[src/rtl/muldiv_pkg.sv]
// Shared types and helpers for the iterative HI/LO multiply/divide unit.
package muldiv_pkg;

  typedef enum logic [2:0] {
    MULT  = 3'd0,
    MULTU = 3'd1,
    DIV   = 3'd2,
    DIVU  = 3'd3,
    MTHI  = 3'd4,
    MTLO  = 3'd5
  } op_t;

  typedef enum logic [1:0] {
    S_IDLE,
    S_MUL,
    S_DIV,
    S_FIX
  } state_t;

  // Widest operand the absolute-value helper handles; callers sign-extend into it.
  localparam int unsigned MAX_WIDTH = 64;

  function automatic logic [MAX_WIDTH-1:0] absVal(input logic [MAX_WIDTH-1:0] v);
    return v[MAX_WIDTH-1] ? -v : v;
  endfunction

endpackage

[src/rtl/muldiv_step.sv]
// Combinational single iteration: MUL_BITS-wide shift-add, or one restoring-divide bit.
// Divider path present only when MULDIV_DIV_EN is defined.
module muldiv_step
  import muldiv_pkg::*;
#(
  parameter int unsigned WIDTH    = 32,
  parameter int unsigned MUL_BITS = 1
) (
`ifdef MULDIV_DIV_EN
  input  logic                 isDiv,
`endif
  input  logic [WIDTH-1:0]     operand,
  input  logic [2*WIDTH-1:0]   accIn,
  output logic [2*WIDTH-1:0]   accOut
);

  logic [WIDTH+MUL_BITS-1:0]   partial;
  logic [WIDTH+MUL_BITS-1:0]   sum;
  logic [2*WIDTH+MUL_BITS-1:0] wide;
  logic [2*WIDTH-1:0]          mulOut;

  // acc = {running product high half, remaining multiplier bits}; shifts right each step
  always_comb begin
    partial = '0;
    for (int unsigned i = 0; i < MUL_BITS; i++) begin
      if (accIn[i]) partial = partial + ({{MUL_BITS{1'b0}}, operand} << i);
    end
    sum    = partial + {{MUL_BITS{1'b0}}, accIn[2*WIDTH-1:WIDTH]};
    wide   = {sum, accIn[WIDTH-1:0]};
    mulOut = (2*WIDTH)'(wide >> MUL_BITS);
  end

`ifdef MULDIV_DIV_EN
  logic [WIDTH+1:0]   diff;
  logic [2*WIDTH-1:0] divOut;

  // acc = {partial remainder, dividend bits shifting out / quotient bits shifting in}
  always_comb begin
    diff   = {1'b0, accIn[2*WIDTH-1:WIDTH-1]} - {2'b00, operand};
    divOut = diff[WIDTH+1] ? {accIn[2*WIDTH-2:0], 1'b0}
                           : {WIDTH'(diff), accIn[WIDTH-2:0], 1'b1};
    accOut = isDiv ? divOut : mulOut;
  end
`else
  assign accOut = mulOut;
`endif

endmodule

[src/rtl/muldiv_unit.sv]
// Iterative HI/LO multiply/divide unit with busy/stall handshake to the hazard unit.
// Define MULDIV_DIV_EN to include DIV/DIVU; otherwise they are accepted as no-ops.
module muldiv_unit
  import muldiv_pkg::*;
#(
  parameter int unsigned WIDTH    = 32,
  parameter int unsigned MUL_BITS = 1
) (
  input  logic             clk,
  input  logic             rst_n,
  input  logic             req_valid,
  input  logic [2:0]       req_op,
  input  logic [WIDTH-1:0] req_a,
  input  logic [WIDTH-1:0] req_b,
  input  logic             abort,
  output logic             req_ready,
  output logic             busy,
  output logic             stall_req,
  output logic [WIDTH-1:0] hi,
  output logic [WIDTH-1:0] lo
);

  localparam int unsigned    CNT_W   = $clog2(WIDTH) + 1;
  localparam logic [CNT_W-1:0] MUL_CYC = CNT_W'(WIDTH / MUL_BITS);
`ifdef MULDIV_DIV_EN
  localparam logic [CNT_W-1:0] DIV_CYC = CNT_W'(WIDTH);
`endif

  state_t             state, stateNext;
  logic [2*WIDTH-1:0] acc, accStep;
  logic [WIDTH-1:0]   operand;
  logic [CNT_W-1:0]   cnt;
  logic               negRes;
`ifdef MULDIV_DIV_EN
  logic               negRem, divZero, opDiv;
`endif

  logic               signedOp;
  logic [WIDTH-1:0]   absA, absB, opA, opB;

  assign signedOp = (req_op == MULT) || (req_op == DIV);
  assign absA     = WIDTH'(absVal(MAX_WIDTH'($signed(req_a))));
  assign absB     = WIDTH'(absVal(MAX_WIDTH'($signed(req_b))));
  assign opA      = signedOp ? absA : req_a;
  assign opB      = signedOp ? absB : req_b;

  assign busy      = (state != S_IDLE);
  assign req_ready = ~busy;
  assign stall_req = busy | (req_valid & ~req_ready);

  muldiv_step #(
    .WIDTH    (WIDTH),
    .MUL_BITS (MUL_BITS)
  ) u_step (
`ifdef MULDIV_DIV_EN
    .isDiv   (state == S_DIV),
`endif
    .operand (operand),
    .accIn   (acc),
    .accOut  (accStep)
  );

  always_ff @(posedge clk or negedge rst_n) begin
    if (!rst_n) state <= S_IDLE;
    else        state <= stateNext;
  end

  always_comb begin
    stateNext = state;
    case (state)
      S_IDLE: begin
        if (req_valid) begin
          if (req_op == MULT || req_op == MULTU) stateNext = S_MUL;
`ifdef MULDIV_DIV_EN
          else if (req_op == DIV || req_op == DIVU) stateNext = S_DIV;
`endif
        end
      end
      S_MUL:   if (cnt == CNT_W'(1)) stateNext = S_FIX;
`ifdef MULDIV_DIV_EN
      S_DIV:   if (cnt == CNT_W'(1)) stateNext = S_FIX;
`endif
      S_FIX:   stateNext = S_IDLE;
      default: stateNext = S_IDLE;
    endcase
    if (abort && state != S_IDLE) stateNext = S_IDLE;
  end

  always_ff @(posedge clk or negedge rst_n) begin
    if (!rst_n) begin
      hi      <= '0;
      lo      <= '0;
      acc     <= '0;
      operand <= '0;
      cnt     <= '0;
      negRes  <= 1'b0;
`ifdef MULDIV_DIV_EN
      negRem  <= 1'b0;
      divZero <= 1'b0;
      opDiv   <= 1'b0;
`endif
    end else begin
      case (state)
        S_IDLE: begin
          if (req_valid) begin
            case (req_op)
              MULT, MULTU: begin
                acc     <= {{WIDTH{1'b0}}, opB};
                operand <= opA;
                cnt     <= MUL_CYC;
                negRes  <= signedOp & (req_a[WIDTH-1] ^ req_b[WIDTH-1]);
`ifdef MULDIV_DIV_EN
                opDiv   <= 1'b0;
`endif
              end
`ifdef MULDIV_DIV_EN
              DIV, DIVU: begin
                acc     <= {{WIDTH{1'b0}}, opA};
                operand <= opB;
                cnt     <= DIV_CYC;
                negRes  <= signedOp & (req_a[WIDTH-1] ^ req_b[WIDTH-1]);
                negRem  <= signedOp & req_a[WIDTH-1];
                divZero <= (req_b == '0);
                opDiv   <= 1'b1;
              end
`endif
              MTHI:    hi <= req_a;
              MTLO:    lo <= req_a;
              default: ;
            endcase
          end
        end
        S_MUL, S_DIV: begin
          acc <= accStep;
          cnt <= cnt - CNT_W'(1);
        end
        S_FIX: begin
          // Divide by zero leaves remainder = |a|; the dividend-sign fixup restores HI = a.
          if (!abort) begin
`ifdef MULDIV_DIV_EN
            if (opDiv) begin
              hi <= negRem ? -acc[2*WIDTH-1:WIDTH] : acc[2*WIDTH-1:WIDTH];
              lo <= divZero ? '1 : (negRes ? -acc[WIDTH-1:0] : acc[WIDTH-1:0]);
            end else
`endif
            {hi, lo} <= negRes ? -acc : acc;
          end
        end
        default: ;
      endcase
    end
  end

endmodule
[config.mk]
export PLATFORM = asap7
export DESIGN_NAME = muldiv_unit
export DESIGN_NICKNAME = d
export VERILOG_FILES = /design/src/rtl/muldiv_pkg.sv /design/src/rtl/muldiv_step.sv /design/src/rtl/muldiv_unit.sv
export SDC_FILE = /design/constraint.sdc
export NUM_CORES = 1
export LEC_CHECK = 0
export ABC_CLOCK_PERIOD_IN_PS = 670
export BUFFER_PORTS_ARGS = -buffer_cell BUFx2_ASAP7_75t_R
export CORE_MARGIN = 0.5
export CORE_UTILIZATION = 35
export CORNER = BC
export CTS_CLUSTER_DIAMETER = 25
export DETAILED_ROUTE_END_ITERATION = 8
export SLEW_MARGIN = 20
export SYNTH_ARGS = -nofsm -noshare
export SYNTH_HDL_FRONTEND = slang
export SYNTH_HIERARCHICAL = 1
export SYNTH_MINIMUM_KEEP_SIZE = 0
export SYNTH_SLANG_ARGS = --single-unit
[constraint.sdc]
# times in ps, capacitances in fF
create_clock -name clk -period 670 [get_ports clk]
set_clock_uncertainty 20 [all_clocks]
set_input_delay 33.5 -clock clk [delete_from_list [all_inputs] [get_ports clk]]
set_output_delay 33.5 -clock clk [all_outputs]
set_load 0.5 [all_outputs]
==> results of run 1 <==
-- final timing paths --
| path | startpoint | endpoint | slack [ps] | depth (start not counted) |
|---|---|---|---|---|
| max | state[0] | cnt[5] | 247 | 9 |
| min | req_b[14] | acc[14] | 2 | 5 |
| max reg2reg | state[0] | cnt[5] | 247 | 9 |
| min reg2reg | hi[23] | hi[23] | 19 | 1 |
| max in group asynchronous | rst_n | operand[21] | 520 | 7 |
| min in group asynchronous | rst_n | acc[35] | 14 | 6 |
-- routing by layer --
metal / share of wire (%) / wire (um) / global-route usage (%) / vias up
M1: - / - / - / 7043
M2: 38 / 2557 / 26.77 / 11020
M3: 49 / 3242 / 21.40 / 1455
M4: 12 / 768 / 3.495 / 136
M5: 1.6 / 105 / 1.556 / 2
M6: 0.075 / 5 / 0 / 0
M7: 0 / 0 / 0 / -
-- sequential cells by signal, summed over array words and instances (netlist names) --
register,count
acc,64
hi,32
lo,32
operand,32
cnt,6
state,2
negRes,1
-- where the power goes --
part / switching (mW) / leakage, nW / internal, mW
combinational: 0.753 / 131 / 0.856
clock: 0.180 / 7.21 / 0.289
sequential: 0.165 / 20.0 / 0.541
total: 1.10 / 158 / 1.69
-- worst reg2reg max path, delay by kind of cell, from the launching register on --
family	cells	stage delay, ps
buffers and inverters	3	63
xor gates and xnor gates	1	22
DFF	1	53
and+or+nand+nor	5	251
-- Yosys cell counts, types with 3 or more instances --
master / instances
NAND2x1: 66
INVx1: 230
AND2x2: 115
OR5x1: 10
XNOR2x2: 124
OA21x2: 140
OA31x2: 4
AND4x1: 73
AO31x2: 11
OAI21x1: 37
OR2x2: 20
OA22x2: 4
AND5x1: 39
OA211x2: 55
AO32x1: 40
BUFx2: 171
BUFx3: 9
OR4x1: 32
AO22x1: 3
MAJx2: 11
BUFx12f: 6
OAI22x1: 10
NOR3x1: 3
AOI211x1: 9
OA222x2: 4
XNOR2x1: 8
AOI22x1: 4
DFFASRHQNx1: 169
AO221x1: 23
XOR2x2: 55
NOR2x1: 35
AOI21x1: 41
AO21x1: 119
AND3x1: 119
OR3x1: 85
OA33x2: 6
-- per-stage QoR --
stage	instances	util, %
after floorplan	2071	-
final	2437	39.80
after global routing	2437	39.80
after detailed placement	2272	37.16
after global placement	2271	37.14
after CTS	2429	39.65
-- cell families after synthesis --
family          share of synthesized area (%)
flops                                   27.16
fa+ha+maj                              0.6986
other cells                           0.01855
buf+inv                                 10.61
simple gates                            23.76
xor+xnor                                12.84
compound gates                          24.90
-- final cells by class --
type                    count  area, um2
fillers                  3333      399.4
clock inverters            10     0.9185
tie cells                 169      7.392
well taps                 238      6.940
inverters                 230      10.07
repair buffers            283      21.45
flip-flops and latches    169      64.06
clock buffers              22      6.474
multi-input cells        1316      146.7
-- what timing repair did --
item,4_1_cts,5_1_grt
hold buffers,125,6
setup buffers,0,0
endpoints found under the hold margin,175,6
==> flow_summary.yaml, run 1 <==
global_routing:
  grt_pass1_wl_um: 9870
  grt_usage_pct: 10.90
  grt.overflow.total: 0
  grt_pass1_vias: 16810
  grt_max_degree: 125
run:
  cap_violations: 0
worst_setup_path:
  cp_max_fo: 81
  cp.required_ps: 698
  cp_common_cell: "NAND2x1"
  cpMaxStageDelayCell: "NAND2x1"
  cp_top_family: "simple AND/OR/NAND/NOR gates"
  arrival_ps: 451
  start_kind: "flip-flop"
  max_stage_delay_ps: 106
  cp-end-kind: "flip-flop"
  crit_type: "flip-flop to flip-flop"
  critPathBufInv: 3
  path_cells: "AND2x2 -> INVx1 -> BUFx3 -> OR4x2 -> BUFx6f -> NAND2x1 -> AND4x1 -> XOR2x2 -> NAND2x1"
cts:
  cts-root-buf: "BUFx8"
  cts_buffers: 17
  cts-htree-levels: 4
  clockBufferDepth: 2
  tritoncts: "built"
  clk_latency_ps: 66
  ctsResizeCount: 0
  cts_sinks: 169
  clkTransAtPathRegs_ps: 11
sta:
  fin_setup_tns_ps: 0
  rsz0062_at_grt: "false"
  slew_violations: 0
  tightest_slew_ps: 198.1
  slew_headroom_pct: 38.10
  fmax_ghz: 2.366
  finalCriticalPeriod_ps: 422.6
  finalSetupViolations: 0
  period_share_pct: 63.07
  timing.final.ws_setup_ps: 247.4
  whs_ps: 2.242
  hold_viol_final: 0
logic_synthesis:
  synth_area_leaders: "DFFASRHQNx1 (27%), XNOR2x2 (8.4%), OA21x2 (6.1%), BUFx2 (5.3%), AND3x1 (4.4%)"
  yosysTopAreaCell: "DFFASRHQNx1"
  async_flop_share_pct: 100.0
  synth.distinct_cells: 49
  syn_inst: 1903
  synth_top_area_share_pct: 27.16
  synth_area_um2: 235.8
  yosys_warnings: 33
  yosysSeqAreaShare_pct: 27.16
  ys_ff_latch: 169
  syn_avg_cell_area_um2: 0.1239
  synthFlopType: "DFFASRHQNx1"
drt:
  vias_per_cell: 8.066
  route.detailed.drc: 0
  ant_nets: 0
  vias: 19660
  wl_um: 6678
  drt_pre_antenna_iters: 4
  drtIter0Drc: 503
  wl_per_cell_um: 2.740
status:
  status: "completed"
floorplanning:
  std_cell_rows: 95
  start_util_pct: 35.55
  core_area_um2: 663.5
  die_h_um: 26.96
  die-area_um2: 726.7
  die_width_um: 26.96
  io_pins: 138
hold_path:
  hp-class: "primary input to flip-flop"
power:
  p_total_mw: 2.784
  pwr_density_cell_nw_per_um2: 10540
  leakagePower_nw: 158.4
  peakVddDrop_mv: 3.552
placement:
  dpl.hpwl_um: 4968
  dp_slack_ps: 255.6
  dpl-instance-area_um2: 246.6
  gp_congestion: 0.6015
  port_buffers: 137
layout:
  areaGrowthSynthToFinish_pct: 11.95
  final_cell_mix: "BUFx2 (267), INVx1 (229), DFFASRHQNx1 (169), TIEHIx1 (169), OA21x2 (140)"
  n_antenna_cell: 0
  layout-drive-gt1-share_pct: 39.79
  fin_area_um2: 264.0
  final_common_cell: "BUFx2"
  finalNetCount: 2258
Note: power is estimated with default switching activity, not from simulation.
==> run 2: changes to the inputs <==
Settings changed: ABC_AREA set to 1, ABC_CLOCK_PERIOD_IN_PS 670 to 430.
Clock period 670 ps to 430 ps, I/O delays scaled along.
==> flow_summary.yaml, run 2 <==
worst_setup_path:
  cp_top_family: "simple AND/OR/NAND/NOR gates"
  reg2reg_slack_ps: 82
  crit_type: "flip-flop to flip-flop"
  arrival_ps: 374
  reg2reg_from: "acc[0]"
  cp_common_cell: "NAND2x1"
  cp.required_ps: 456
  path_cells: "INVx2 -> BUFx6f -> NAND2x1 -> XOR2x2 -> NAND2x1 -> INVx1 -> NAND2x1 -> NOR2x1 -> AND2x4 -> NAND2x1 -> NAND3x1 -> NAND2x2 -> AO32x1"
  cp_max_fo: 16
  r2r-end: "acc[59]"
  cpMaxStageDelayCell: "DFFASRHQNx1"
  start_kind: "flip-flop"
  cp-end-kind: "flip-flop"
  r2r_cells: 13
  max_stage_delay_ps: 54
  critPathBufInv: 3
floorplanning:
  core_area_um2: 733.4
  std_cell_rows: 100
  die-area_um2: 798.2
  die_width_um: 28.25
  start_util_pct: 35.45
  io_pins: 138
  die_h_um: 28.25
layout:
  regArea_um2: 64.06
  fill_cells: 3778
  largest_reg_flops: 64
  areaGrowthSynthToFinish_pct: 16.16
  finalNetCount: 2771
  multi_input_area_um2: 169.8
  layout-drive-gt1-share_pct: 28.95
  n_antenna_cell: 0
  final_common_cell: "BUFx2"
  final_cell_mix: "BUFx2 (389), INVx1 (330), NOR2x1 (280)"
  utilization_pct: 41.18
  regMostFlops: "acc"
logic_synthesis:
  yosys_warnings: 33
  syn_avg_cell_area_um2: 0.1170
  yosysTopAreaCell: "DFFASRHQNx1"
  yosysMostFrequentCell: "INVx1"
  synth.distinct_cells: 44
  synth_top_area_share_pct: 24.65
  ys_ff_latch: 169
  yosysSeqAreaShare_pct: 24.65
  synthFlopType: "DFFASRHQNx1"
  synth_area_um2: 259.9
  syn_inst: 2221
  async_flop_share_pct: 100.0
  synth_area_leaders: "DFFASRHQNx1 (25%), AOI21x1 (9.9%), NOR2x1 (9.5%), NAND2x1 (9.4%), OAI21x1 (6.6%)"
  synth_common_cells: "INVx1 (331), NOR2x1 (281), NAND2x1 (279)"
cts:
  cts_setup_buffers: 0
  tritoncts: "built"
  cts_sinks: 169
  cts-htree-levels: 4
  cts_buffers: 17
  cts-root-buf: "BUFx8"
  clkTransAtPathRegs_ps: 12
  ctsResizeCount: 0
  clk_latency_ps: 67
  cts_hold_buf: 248
  clockBufferDepth: 2
sta:
  hold_viol_final: 0
  slew_headroom_pct: 24.83
  tightest_slew_ps: 240.5
  period_share_pct: 80.97
  fmax_ghz: 2.872
  finalSetupViolations: 0
  finalCriticalPeriod_ps: 348.2
  whs_ps: 1.388
  rsz0062_at_grt: "false"
  fin_setup_tns_ps: 0
  slew_violations: 0
hold_path:
  holdPathEnd: "hi[13]"
  whs_path_depth: 5
  min_from: "req_a[13]"
  hp-class: "primary input to flip-flop"
drt:
  vias: 21510
  wl_per_cell_um: 2.609
  route.detailed.drc: 0
  drt_pre_antenna_iters: 4
  drtIter0Drc: 336
  wl_um: 7729
  vias_per_cell: 7.261
  ant_nets: 0
global_routing:
  grt_pass1_vias: 19210
  grt_pass1_wl_um: 11380
  grt_max_degree: 80
  grt_usage_pct: 11.68
  grt.overflow.total: 0
power:
  p_total_mw: 4.017
  peakVddDrop_mv: 5.086
  pwr_density_cell_nw_per_um2: 13300
  leakagePower_nw: 172.0
placement:
  dpl.hpwl_um: 5979
  gp_congestion: 0.6149
  port_buffers: 137
status:
  status: "completed"
run:
  cap_violations: 0
## run 2: area by class of cell
type,instances,area share (%)
Multi-Input combinational cell,1584,56.24
Sequential cell,169,21.22
Timing Repair Buffer,412,10.22
Inverter,346,5.089
Tie cell,169,2.448
Tap cell,251,2.424
Clock buffer,24,2.134
Clock inverter,8,0.2318
## run 2: cells by family (layout without fill, tap and decap cells)
family / count (synthesis) / after routing / share of synthesized area [%]
and+or+nand+nor: 807 / 807 / 30.16
adders and majority gates: 1 / 1 / 0.07852
DFF: 169 / 169 / 24.65
xor gates and xnor gates: 94 / 94 / 5.867
AOI/OAI and AO/OA: 682 / 682 / 29.19
other: 1 / 169 / 0.01683
buffers and inverters: 467 / 790 / 10.04
## run 2: tightest hold or removal path: stages
cell	delay (ps)
BUFx2	11
BUFx2	16
INVx1	18
OA21x2	21
AOI21x1	7
## run 2: metal layers
layer / wire (um) / up-vias / track usage (%)
M7: 0 / - / 0
M6: 0 / 0 / 0
M5: 286 / 0 / 3.258
M4: 754 / 152 / 2.699
M3: 3901 / 1443 / 24.33
M1: - / 7942 / -
M2: 2787 / 11980 / 26.53
## run 2: through the flow
stage | setup slack, ps | instances | area, um2
global placement | 94.60 | 2680 | 276.5
CTS | 85.15 | 2960 | 301.7
finish | 81.84 | 2963 | 302.0
global route | 73.99 | 2963 | 302.0
detailed placement | 90.81 | 2680 | 276.5
floorplan | 94.86 | 2389 | 267.3
## run 2: worst max-delay path by stage
stage / slack, ps / from / endpoint / cells after the start
after global routing: 74 / acc[0] / acc[59] / 13
final: 82 / acc[0] / acc[59] / 13
after CTS: 85 / acc[0] / acc[59] / 13
after detailed placement: 91 / acc[0] / acc[59] / 13
after global placement: 95 / acc[0] / acc[59] / 13
after floorplan: 95 / acc[0] / acc[47] / 13
## run 2: power breakdown
group | internal (mW) | switching, mW | leakage, nW
combinational | 0.897 | 1.37 | 145
clock | 0.437 | 0.278 | 6.89
sequential | 0.791 | 0.240 | 19.9
total | 2.12 | 1.89 | 172
